**src/rtl/button_pulser.sv**
```systemverilog
// Multi-channel button conditioner: synchroniser, debounce filter, press pulse
// and optional auto-repeat per channel, all channels fully independent.
module button_pulser #(
    parameter int N_CH            = 4,
    parameter int SYNC_STAGES     = 2,
    parameter int DEBOUNCE_CYCLES = 4,
    parameter int REPEAT_DELAY    = 16,
    parameter int REPEAT_RATE     = 4
) (
    input  logic            clk,
    input  logic            reset,
    input  logic [N_CH-1:0] button_in,
    input  logic [N_CH-1:0] repeat_en,
    output logic [N_CH-1:0] pulse_out,
    output logic [N_CH-1:0] held_out,
    output logic            pulse_any
);
    localparam int DW   = $clog2(DEBOUNCE_CYCLES + 1);
    localparam int RMAX = (REPEAT_DELAY > REPEAT_RATE) ? REPEAT_DELAY : REPEAT_RATE;
    localparam int RW   = $clog2(RMAX);
    localparam logic [DW-1:0] DB_LAST    = DW'(DEBOUNCE_CYCLES - 1);
    localparam logic [RW-1:0] DELAY_LAST = RW'(REPEAT_DELAY - 1);
    localparam logic [RW-1:0] RATE_LAST  = RW'(REPEAT_RATE - 1);

    typedef enum logic [1:0] {S_IDLE, S_WAIT, S_REPEAT} state_t;

    logic [N_CH-1:0] w_pulse_vec;
    logic            r_pulse_any;

    for (genvar g = 0; g < N_CH; g++) begin : g_ch
        logic [SYNC_STAGES-1:0] r_sync;
        logic [DW-1:0]          r_cnt;
        logic                   r_st;
        logic [RW-1:0]          r_rcnt;
        state_t                 r_state;
        logic                   r_pulse;
        logic                   w_s;
        logic                   w_st_nxt;
        logic                   w_pulse;

        assign w_s = r_sync[SYNC_STAGES-1];

        // The FSM looks at the debounced level as it will be after this edge,
        // so the press pulse lands on the same edge that held_out rises.
        assign w_st_nxt = (w_s != r_st && r_cnt == DB_LAST) ? w_s : r_st;

        always_ff @(posedge clk or negedge reset) begin
            if (!reset) begin
                r_sync <= '0;
                r_cnt  <= '0;
                r_st   <= 1'b0;
            end else begin
                r_sync <= {r_sync[SYNC_STAGES-2:0], button_in[g]};
                r_st   <= w_st_nxt;
                if (w_s == r_st || r_cnt == DB_LAST)
                    r_cnt <= '0;
                else
                    r_cnt <= r_cnt + DW'(1);
            end
        end

        always_comb begin
            w_pulse = 1'b0;
            case (r_state)
                S_IDLE:   w_pulse = w_st_nxt & ~r_st;
                S_WAIT:   w_pulse = w_st_nxt & repeat_en[g] & (r_rcnt == DELAY_LAST);
                S_REPEAT: w_pulse = w_st_nxt & repeat_en[g] & (r_rcnt == RATE_LAST);
                default:  w_pulse = 1'b0;
            endcase
        end

        always_ff @(posedge clk or negedge reset) begin
            if (!reset) begin
                r_state <= S_IDLE;
                r_rcnt  <= '0;
                r_pulse <= 1'b0;
            end else begin
                r_pulse <= w_pulse;
                case (r_state)
                    S_IDLE: begin
                        r_rcnt <= '0;
                        if (w_st_nxt && !r_st) r_state <= S_WAIT;
                    end
                    S_WAIT: begin
                        if (!w_st_nxt) begin
                            r_state <= S_IDLE;
                            r_rcnt  <= '0;
                        end else if (!repeat_en[g]) begin
                            r_rcnt <= '0;
                        end else if (r_rcnt == DELAY_LAST) begin
                            r_rcnt  <= '0;
                            r_state <= S_REPEAT;
                        end else begin
                            r_rcnt <= r_rcnt + RW'(1);
                        end
                    end
                    S_REPEAT: begin
                        if (!w_st_nxt) begin
                            r_state <= S_IDLE;
                            r_rcnt  <= '0;
                        end else if (!repeat_en[g]) begin
                            r_rcnt  <= '0;
                            r_state <= S_WAIT;
                        end else if (r_rcnt == RATE_LAST) begin
                            r_rcnt <= '0;
                        end else begin
                            r_rcnt <= r_rcnt + RW'(1);
                        end
                    end
                    default: begin
                        r_state <= S_IDLE;
                        r_rcnt  <= '0;
                    end
                endcase
            end
        end

        assign w_pulse_vec[g] = w_pulse;
        assign pulse_out[g]   = r_pulse;
        assign held_out[g]    = r_st;
    end

    always_ff @(posedge clk or negedge reset) begin
        if (!reset) r_pulse_any <= 1'b0;
        else        r_pulse_any <= |w_pulse_vec;
    end

    assign pulse_any = r_pulse_any;
endmodule

```
**config.mk**
```make
export PLATFORM = asap7
export DESIGN_NAME = button_pulser
export DESIGN_NICKNAME = d
export VERILOG_FILES = /design/src/rtl/button_pulser.sv
export SDC_FILE = /design/constraint.sdc
export NUM_CORES = 1
export LEC_CHECK = 0
export BUFFER_PORTS_ARGS = -buffer_cell BUFx3_ASAP7_75t_R
export CAP_MARGIN = 15
export CORE_AREA = 2 2 10.5 10.7
export CORNER = BC
export CTS_BUF_LIST = BUFx4_ASAP7_75t_R BUFx8_ASAP7_75t_R
export DETAILED_ROUTE_END_ITERATION = 16
export DIE_AREA = 0 0 12.5 12.7
export PLACE_DENSITY = 0.74
export SYNTH_ARGS = -nofsm -noshare
export SYNTH_HDL_FRONTEND = slang
export SYNTH_SLANG_ARGS = --single-unit
```
**constraint.sdc**
```tcl
# times in ps, capacitances in fF
create_clock -name clk -period 220 [get_ports clk]
set_input_delay 0 -clock clk [delete_from_list [all_inputs] [get_ports clk]]
set_output_delay 0 -clock clk [all_outputs]
set_load 5 [all_outputs]
```
# Word-level counts from Yosys, hierarchy flattened
# Index checks and enable logic that the tools add are counted.
[totals]
ff_bits = 53
in_bits = 10
out_inout_bits = 9
wordCells = 190
[classes]
n_addsub = 8
eq_ne = 44
mux = 68
bitwise_logic = 20
n_reduce_logical = 25
[ops]
columns = ["cell", "n"]
rows = [
  ["$mux W4", 24],
  ["$mux W2", 24],
  ["$ne A3 B3 Y1 const B", 12],
  ["$pmux W4 S2", 4],
  ["$pmux W2 S3", 4],
  ["$add A4 B1 Y4 const B", 4],
  ["$and A1 B1 Y1", 16],
  ["$eq A4 B2 Y1 const B", 4],
  ["$eq A4 B4 Y1 const B", 4],
  ["$reduce_and A4 Y1", 4],
  ["$add A3 B1 Y3 const B", 4],
  ["$eq A3 B2 Y1 const B", 4],
  ["$mux W3", 4],
  ["$pmux W1 S3", 4],
  ["$eq A2 B1 Y1 const B", 4],
  ["$eq A2 B2 Y1 const B", 4],
  ["$logic_and A1 B1 Y1", 8],
  ["$logic_not A2 Y1", 4],
  ["$ne A2 B2 Y1 const B", 4],
  ["$eq A1 B1 Y1", 4],
  ["$logic_not A1 Y1", 4],
  ["$logic_or A1 B1 Y1", 4],
  ["$mux W1", 4],
  ["$ne A1 B1 Y1", 4],
  ["other kinds (2)", 5],
]

# Depth between registers and ports, before layout
# Gate-level depths: netlist of run 1.
[logic_depth]
depth_word = 7
ltp_mapped = 7
ltp_nobuf = 6

# Least setup slack after synthesis of run 1
# No wires, ideal clock.
[synth_path]
path_type = "reg-to-reg"
start = "reg g_ch[2].r_cnt[0]"
end = "reg r_pulse_any (netlist: pulse_any)"
setup_time_ps = 14.5
arrival_time_ps = 185.9
required_time_ps = 205.5
slack_ps = 19.6
path_stages_with_launch = 7
n_path_buf = 0
synth_period_minus_slack_ps = 200.4
path_cell_list = "DFFASRHQNx1 > OR2x2 > OA21x2 > OR3x2 > OR5x1 > NAND3x2 > OR4x2"
[synth_via]
elab_chain_cells = 7
elab_cells_between_ends = 9
cone_classes = "eq/ne (1); mux (2); bitwise (4); reduce/logical (2)"
[synth_rtl]
columns = ["item", "line_no", "source"]
rows = [
  ["from (decl)", "32", "logic [DW-1:0] r_cnt;"],
  ["from (signal assigned)", "58", "r_cnt <= r_cnt + DW'(1);"],
  ["$eq A3 B2 Y1 *", "45", "assign w_st_nxt = (w_s != r_st && r_cnt == DB_LAST) ? w_s : r_st;"],
  ["$logic_and A1 B1 Y1 *", "45", ""],
  ["$mux W1 *", "45", ""],
  ["$and A1 B1 Y1", "66, 67", ""],
  ["$and A1 B1 Y1, on equally long branches", "67, 66", ""],
  ["$pmux W1 S3 *", "64", "case (r_state)"],
  ["net g_ch[2].w_pulse", "39", "logic w_pulse;"],
  ["$reduce_or A4 Y1 *", "125", "else r_pulse_any <= |w_pulse_vec;"],
  ["to (signal assigned)", "125", ""],
  ["to (decl)", "28", "logic r_pulse_any;"],
]
# The timed path passes the listed nets; every way through them passes the cells marked *.
# A chain may end at the register's enable or synchronous reset.

# Worst setup path after layout of run 1
# Same ends and word-level chain as after synthesis.

==> results.sh, run 1 <==
export IMPL_critical_path_peak_fanout=5
export IMPL_rsz0062_at_grt="no"
export IMPL_synthFlopType="DFFASRHQNx1"
export IMPL_tightest_slew_ps=166
export IMPL_vias=2391
export IMPL_synth_seq_cells=53
export IMPL_async_flop_share_pct=100
export IMPL_syn_to_final_growth_pct=22.0
export IMPL_stdcell_count=412
export IMPL_netlist_top_cells_area="DFFASRHQNx1 (53%), XOR2x2 (5.5%), AND2x2 (5.1%)"
export IMPL_p_leak_nw=21.7
export IMPL_synth_xor_area_share_pct=6.75
export IMPL_cts_sinks=53
export IMPL_powerDensity_nw_per_um2=19500
export IMPL_grt_pass1_wl_um=985
export IMPL_post_synth_top_count_cell="DFFASRHQNx1"
export IMPL_cts_hold_buf=34
export IMPL_cts_resized=0
export IMPL_final_setup_viol_count=0
export IMPL_cp_top_family="simple AND/OR/NAND/NOR gates"
export IMPL_vdd_drop_max_mv=5.28
export IMPL_drt_antenna_violating_nets=0
export IMPL_syn_avg_cell_area_um2=0.154
export IMPL_endpoint_kind="flop"
export IMPL_drv_slew=0
export IMPL_cts_clk_slew_worst_paths_ps=21
export IMPL_status="finished clean"
export IMPL_hp_class="in2reg"
export IMPL_skew_ps=3.53
export IMPL_fin_crit_ps=210
export IMPL_dieArea_um2=159
export IMPL_crit_chain="OR2x2 -> OA21x2 -> OR3x2 -> OR5x1 -> NAND3x2 -> OR4x2"
export IMPL_yosysSeqAreaShare_pct=52.8
export IMPL_required_ps=251
export IMPL_cts_htree_levels=2
export IMPL_grt_pass1_vias=2223
export IMPL_viasPerCell=5.80
export IMPL_io_buffers=18
export IMPL_die_y_um=12.7
export IMPL_synth_cell_type_count=28
export IMPL_post_route_period_util_pct=95.2
export IMPL_syn_cell_area_um2=38.0
export IMPL_worst_path_max_delay_cell="DFFASRHQNx1"
export IMPL_dp_hpwl_um=406
export IMPL_grt_max_degree=54
export IMPL_synth_simple_area_share_pct=22.0
export IMPL_nNetsFinal=359
export IMPL_setup_tns_ps=0
export IMPL_ys_top_cells_by_count="DFFASRHQNx1 (53), INVx1 (36), AND2x2 (22)"
export IMPL_rows=31
export IMPL_yosysTopAreaCell="DFFASRHQNx1"
export IMPL_insertion_delay_ps=44
export IMPL_io_pins=19
export IMPL_clockBufferDepth=2
export IMPL_routed_wl_um=561
export IMPL_overflow=0
export IMPL_gp_congestion=0.535
export IMPL_postCtsSetupBuffers=0
export IMPL_synth_top_area_share_pct=52.8
export IMPL_first_pass_iters=3
export IMPL_cp_depth=6
export IMPL_drv_cap=0
export IMPL_grt_usage_pct=4.58
export IMPL_core_area_um2=70.5
export IMPL_synth_comb_area_leader="simple AND/OR/NAND/NOR gates"
export IMPL_path_buf_inv=0
export IMPL_reg2reg_depth=6
export IMPL_cts_buffers=5
export IMPL_hold_viol_final=0
export IMPL_crit_arrival_ps=240
export IMPL_dp_cells=370
export IMPL_worstSetupPathType="reg2reg"
export IMPL_n_antenna_cell=0
export IMPL_hold_depth=5
export IMPL_slew_headroom_pct=48.1
export IMPL_drc=0
export IMPL_hold_ws_ps=2.11
export IMPL_routedWlPerCell_um=1.36
export IMPL_die_w_um=12.5
export IMPL_synth_compound_area_share_pct=12.5
export IMPL_cp_start_kind="flop"
export IMPL_initial_core_util_pct=53.9
export IMPL_r2r_slack_ps=10
export IMPL_drive_gt1_share_pct=33.1
export IMPL_max_stage_delay_ps=54
export IMPL_synthCells=247
export IMPL_root_buffer="BUFx4"
export IMPL_fmaxAchievable_mhz=4770
export IMPL_synth_adder_area_share_pct=0
export IMPL_cts_tree="built"
export IMPL_yosysWarningCount=1
export IMPL_drt_first_iter_violations=76
-- through the flow --
stage          utilization, %  power, mW  cell area (um^2)  worst slack (ps)
3_3_place_gp             61.0      0.690              43.0              16.5
4_1_cts                  65.8      0.910              46.4              10.9
3_5_place_dp             61.0      0.693              43.0              14.7
2_1_floorplan               -      0.652              40.3              19.6
5_1_grt                  65.8      0.939              46.4              7.13
6_report                 65.8      0.904              46.4              10.5
-- sequential cells by signal (all words and copies together) (netlist names) --
name and cells:
g_ch.r_st 4, g_ch.r_sync 8, g_ch.r_pulse 4, g_ch.r_rcnt 16, pulse_any 1, g_ch.r_cnt 12, g_ch.r_state 8
-- cell type report --
cell class / instances / area [um^2]
Clock buffer: 7 / 0.860
Clock inverter: 1 / 0.0583
Fill cell: 370 / 24.1
Inverter: 36 / 1.57
Multi-Input combinational cell: 148 / 15.7
Sequential cell: 53 / 20.1
Tap cell: 62 / 1.81
Tie cell: 53 / 2.32
Timing Repair Buffer: 52 / 4.05
-- cell families after synthesis --
| group | count (synthesis) |
|---|---|
| other | 1 |
| flip-flops | 53 |
| AO/OA/AOI/OAI | 43 |
| buffers and inverters | 45 |
| AND/OR/NAND/NOR | 89 |
| XOR/XNOR | 16 |
-- tightest hold or removal path, cell delays in order --
cell and delay (ps):
BUFx2 10, BUFx3 11, INVx1 7, AO22x1 16, AO22x1 14
-- cells in the final DEF, fill, tap and decap left out, types with 6 or more instances in the layout --
cell type,n
AND2x2,22
AND3x1,11
AO21x1,13
BUFx2,34
BUFx3,18
DFFASRHQNx1,53
INVx1,36
NAND2x1,12
NOR2x1,17
OA21x2,6
TIEHIx1,53
XOR2x2,13
-- worst paths after layout --
check | start | endpoint
max | g_ch[2].r_cnt[0] | pulse_any
min | repeat_en[0] | g_ch[0].r_state[0]
max reg2reg | g_ch[2].r_cnt[0] | pulse_any
min reg2reg | g_ch[3].r_sync[0] | g_ch[3].r_sync[1]
max in group asynchronous | reset | g_ch[2].r_state[1]
min in group asynchronous | reset | g_ch[3].r_cnt[0]
-- per-layer routing --
| layer | wire length (um) | track usage, % | share of wire [%] |
|---|---|---|---|
| M5 | 18 | 1.27 | 3.2 |
| M2 | 215 | 10.4 | 38 |
| M3 | 282 | 8.94 | 50 |
| M7 | 0 | 0 | 0 |
| M6 | 0 | 0 | 0 |
| M4 | 45 | 1.73 | 8.0 |
-- power breakdown --
group	internal [mW]	switching, mW	leakage, nW	total, mW
Combinational	0.167	0.148	15.3	0.315
Sequential	0.321	0.0610	5.62	0.382
Clock	0.0972	0.109	0.718	0.206
(Power assumes the default switching activity.)
==> inputs of run 2 (changes only) <==
CORE_AREA = 2 2 10.1 10.3   (was 2 2 10.5 10.7)
DIE_AREA = 0 0 12.1 12.3   (was 0 0 12.5 12.7)
PLACE_DENSITY = 0.8   (was 0.74)
==> results.sh, run 2 (synthesized netlist as in run 1, its figures left out) <==
export IMPL_routed_wl_um=583
export IMPL_insertion_delay_ps=45
export IMPL_drt_first_iter_violations=58
export IMPL_wl_m4_um=42
export IMPL_syn_to_final_growth_pct=22.2
export IMPL_status="finished, violations left"
export IMPL_grt_max_degree=54
export IMPL_initial_core_util_pct=58.4
export IMPL_dieArea_um2=149
export IMPL_drt_antenna_violating_nets=0
export IMPL_powerDensity_nw_per_um2=19200
export IMPL_n_antenna_cell=0
export IMPL_layout_setup_ws_ps=15.4
export IMPL_gp_congestion=0.586
export IMPL_hold_ws_ps=-0.960
export IMPL_dp_slack_ps=21.5
export IMPL_largest_reg_flops=16
export IMPL_required_ps=251
export IMPL_route_layer_m2_wl_um=205
export IMPL_p_sw_uw=329
export IMPL_cts_sinks=53
export IMPL_hp_class="in2async"
export IMPL_first_pass_iters=4
export IMPL_worstSetupPathType="reg2reg"
export IMPL_cts_buffers=5
export IMPL_die_w_um=12.1
export IMPL_r2r_start="g_ch[2].r_cnt[0]"
export IMPL_mostFrequentLayoutCells="DFFASRHQNx1 (53), TIEHIx1 (53), INVx1 (36), BUFx2 (36), AND2x2 (22)"
export IMPL_hold_viol_final=1
export IMPL_rows=30
export IMPL_r2r_slack_ps=15
export IMPL_wl_m3_um=319
export IMPL_p_clk_share_pct=21.3
export IMPL_critical_path_peak_fanout=4
export IMPL_setup_tns_ps=0
export IMPL_grt_pass1_wl_um=988
export IMPL_cts_resized=0
export IMPL_p_leak_nw=21.7
export IMPL_final_setup_viol_count=0
export IMPL_cts_htree_levels=2
export IMPL_p_sw_share_pct=36.9
export IMPL_cts_hold_buf=35
export IMPL_drv_cap=0
export IMPL_stdcell_count=413
export IMPL_dp_hpwl_um=420
export IMPL_fin_crit_ps=205
export IMPL_vias=2482
export IMPL_cp_start_kind="flop"
export IMPL_violations="hold timing"
export IMPL_drv_slew=0
export IMPL_fmaxAchievable_mhz=4890
export IMPL_die_y_um=12.3
export IMPL_power_frac_seq_pct=42.8
export IMPL_viasPerCell=6.01
export IMPL_skew_ps=3.91
export IMPL_top_register="g_ch.r_rcnt"
export IMPL_routedWlPerCell_um=1.41
export IMPL_cts_clk_slew_worst_paths_ps=24
export IMPL_clockBufferDepth=2
export IMPL_drive_gt1_share_pct=33.7
export IMPL_rsz0062_at_grt="no"
export IMPL_post_route_period_util_pct=93.0
export IMPL_io_pins=19
export IMPL_p_int_uw=563
export IMPL_critPathLaunch="g_ch[2].r_cnt[0]"
export IMPL_overflow=0
export IMPL_tightest_slew_ps=187
export IMPL_core_area_um2=65.2
export IMPL_cts_tree="built"
export IMPL_worstReg2RegEnd="pulse_any"
export IMPL_largestRegisters="g_ch.r_rcnt: 16 flops, g_ch.r_cnt: 12 flops"
export IMPL_grt_usage_pct=4.86
export IMPL_vdd_drop_max_mv=5.08
export IMPL_nNetsFinal=362
export IMPL_io_buffers=18
export IMPL_crit_arrival_ps=236
export IMPL_endpoint_kind="flop"
export IMPL_combPwrFrac_pct=35.9
export IMPL_reg2reg_depth=6
export IMPL_postCtsSetupBuffers=0
export IMPL_drc=0
export IMPL_dp_cells=369
export IMPL_slew_headroom_pct=41.6
export IMPL_grt_pass1_vias=2298
export IMPL_root_buffer="BUFx4"
## run 2: cell types whose count changed in the layout (fill, tap and decap cells not counted)
cell   delta
BUFx4     +1
INVx2     -1
BUFx3     +1
INVx4     +2
BUFx8     -2
BUFx2     +2
## run 2: how the worst max path moves through the flow
stage	end	slack, ps	cells after the start
finish	pulse_any	15	6
global placement	pulse_any	23	6
floorplan	pulse_any	20	6
CTS	pulse_any	18	6
detailed placement	pulse_any	22	6
global route	pulse_any	13	6
## run 2: worst max-delay path, stage by stage (launching register included)
cell and delay, ps:
DFFASRHQNx1 54, OR2x2 23, OA21x2 19, OR3x2 26, OR5x1 39, NAND3x2 15
OR4x2 14
## run 2: through the flow
step / util [%] / instance area (um^2) / power, mW
6_report: 71.3 / 46.5 / 0.892
5_1_grt: 71.3 / 46.5 / 0.923
4_1_cts: 71.2 / 46.4 / 0.893
3_5_place_dp: 66.1 / 43.1 / 0.696
3_3_place_gp: 66.1 / 43.1 / 0.693
2_1_floorplan: - / 40.3 / 0.652
## run 2: layer usage
layer / track usage [%] / share of wire [%] / up-vias
M1: - / - / 968
M2: 9.88 / 35 / 1382
M6: 0 / 0 / 0
M3: 10.7 / 55 / 114
M5: 1.21 / 2.7 / 0
M4: 1.67 / 7.2 / 18
M7: 0 / 0 / -
## run 2: layout make-up
type                    instances  area (um^2)
fillers                       349         18.7
tie cells                      53         2.32
repair buffers                 55         4.29
well taps                      60         1.75
multi-input cells             148         15.7
clock inverters                 2        0.175
clock buffers                   6        0.612
inverters                      36         1.57
flip-flops and latches         53         20.1
## run 2: power by group through the flow
stage | sequential [mW] | combinational, mW | clock (mW)
final | 0.382 | 0.320 | 0.190
after global routing | 0.385 | 0.334 | 0.203
after CTS | 0.382 | 0.320 | 0.191
after detailed placement | 0.391 | 0.305 | 0
after global placement | 0.389 | 0.304 | 0
after floorplan | 0.384 | 0.268 | 0
==> inputs of run 3 (changes only) <==
CELL_PAD_IN_SITES_DETAIL_PLACEMENT = 0   (was default)
CELL_PAD_IN_SITES_GLOBAL_PLACEMENT = 1   (was default)
CORE_AREA = 2 2 10.8 11   (was 2 2 10.1 10.3)
DIE_AREA = 0 0 12.8 13   (was 0 0 12.1 12.3)
PLACE_DENSITY = 0.82   (was 0.8)
==> results.sh, run 3 (synthesized netlist as in run 1, its figures left out) <==
export IMPL_fin_crit_ps=207
export IMPL_setup_tns_ps=0
export IMPL_routedWlPerCell_um=1.38
export IMPL_largest_reg_flops=16
export IMPL_cts_tree="built"
export IMPL_dpl_cell_area_um2=43.1
export IMPL_grt_usage_pct=4.39
export IMPL_required_ps=252
export IMPL_cts_clk_slew_worst_paths_ps=23
export IMPL_nNetsFinal=360
export IMPL_vias=2427
export IMPL_gp_congestion=0.549
export IMPL_initial_core_util_pct=50.3
export IMPL_worstSetupPathType="reg2reg"
export IMPL_final_setup_viol_count=0
export IMPL_io_buffers=18
export IMPL_io_pins=19
export IMPL_core_area_um2=75.6
export IMPL_cp_start_kind="flop"
export IMPL_fmaxAchievable_mhz=4830
export IMPL_viasPerCell=5.85
export IMPL_stdcell_count=415
export IMPL_top_register="g_ch.r_rcnt"
export IMPL_drv_slew=0
export IMPL_rows=32
export IMPL_root_buffer="BUFx4"
export IMPL_insertion_delay_ps=44
export IMPL_largestRegisters="g_ch.r_rcnt: 16 flops, g_ch.r_cnt: 12 flops"
export IMPL_r2r_slack_ps=13
export IMPL_final_area_um2=46.4
export IMPL_crit_arrival_ps=239
export IMPL_cts_buffers=5
export IMPL_die_w_um=12.8
export IMPL_endpoint_kind="flop"
export IMPL_syn_to_final_growth_pct=22.0
export IMPL_critical_path_peak_fanout=5
export IMPL_status="finished clean"
export IMPL_skew_ps=3.37
export IMPL_crit_chain="OR2x2 -> OA21x2 -> OR3x2 -> OR5x1 -> NAND3x2 -> OR4x2"
export IMPL_hold_viol_final=0
export IMPL_layout_setup_ws_ps=12.8
export IMPL_powerDensity_nw_per_um2=19000
export IMPL_dieArea_um2=166
export IMPL_die_y_um=13
export IMPL_post_route_period_util_pct=94.2
export IMPL_overflow=0
export IMPL_grt_pass1_vias=2249
export IMPL_cts_htree_levels=2
export IMPL_grt_pass1_wl_um=987
export IMPL_dp_hpwl_um=404
export IMPL_drv_cap=0
export IMPL_drive_gt1_share_pct=33.3
export IMPL_n_antenna_cell=0
export IMPL_first_pass_iters=3
export IMPL_max_stage_delay_ps=54
export IMPL_mostFrequentLayoutCells="DFFASRHQNx1 (53), TIEHIx1 (53), INVx1 (36), BUFx2 (35), AND2x2 (22)"
export IMPL_dp_cells=372
export IMPL_worst_path_max_delay_cell="DFFASRHQNx1"
export IMPL_cp_top_family="simple AND/OR/NAND/NOR gates"
export IMPL_cts_sinks=53
export IMPL_drt_first_iter_violations=79
export IMPL_path_buf_inv=0
export IMPL_p_leak_nw=21.6
export IMPL_clockBufferDepth=2
export IMPL_routed_wl_um=572
export IMPL_drt_antenna_violating_nets=0
export IMPL_drc=0
export IMPL_hp_class="in2async"
export IMPL_vdd_drop_max_mv=5.08
export IMPL_dp_slack_ps=15.5
export IMPL_fillers=393
export IMPL_rsz0062_at_grt="no"
export IMPL_slew_headroom_pct=40.5
export IMPL_grt_max_degree=54
export IMPL_tightest_slew_ps=190
-- run 3: per-layer routing --
layer	track usage (%)	wire, um	vias up
M1	-	-	964
M2	9.86	235	1358
M3	8.39	269	90
M4	1.81	54	15
M5	1.39	13	0
M6	0	0	0
M7	0	0	-
-- run 3: worst paths after layout --
path,from,end,cells past startpoint
max in group asynchronous,reset,g_ch[1].r_sync[1],3
hold / removal,reset,g_ch[2].r_state[0],3
hold reg to reg,g_ch[2].r_sync[0],g_ch[2].r_sync[1],1
setup / recovery,g_ch[2].r_cnt[0],pulse_any,6
min in group clk,repeat_en[3],g_ch[3].r_rcnt[2],5
setup reg to reg,g_ch[2].r_cnt[0],pulse_any,6
-- run 3: cell type report --
type	count	area (um^2)	share of cell area, %
Clock buffer	5	0.510	1.10
Clock inverter	3	0.262	0.566
Inverter	36	1.57	3.39
Multi-Input combinational cell	148	15.7	33.7
Sequential cell	53	20.1	43.3
Tap cell	64	1.87	4.02
Tie cell	53	2.32	5.00
Timing Repair Buffer	53	4.13	8.89
-- run 3: what timing repair did --
item | in CTS | in global routing
gates resized for setup | 0 | 0
endpoints found under the hold margin | 82 | 0
setup buffers | 0 | 0
hold buffers | 35 | 0
-- run 3: where the power goes --
| part | switching (mW) | internal [mW] |
|---|---|---|
| Clock | 0.122 | 0.0645 |
| Combinational | 0.148 | 0.167 |
| Sequential | 0.0608 | 0.321 |
| Total | 0.331 | 0.553 |
-- run 3: worst register-to-register path, stage by stage (launching register included) --
cell and delay, ps:
DFFASRHQNx1 54, OR2x2 23, OA21x2 18, OR3x2 31, OR5x1 41, NAND3x2 15
OR4x2 14
-- run 3: stage by stage --
| stage | hold WS [ps] | util, % | power, mW |
|---|---|---|---|
| after detailed placement | 0.290 | 57.0 | 0.691 |
| after floorplan | -16.9 | - | 0.652 |
| after global routing | 0.232 | 61.4 | 0.921 |
| final | 1.99 | 61.4 | 0.884 |
| after CTS | 1.57 | 61.4 | 0.890 |
| after global placement | 0.240 | 57.0 | 0.690 |
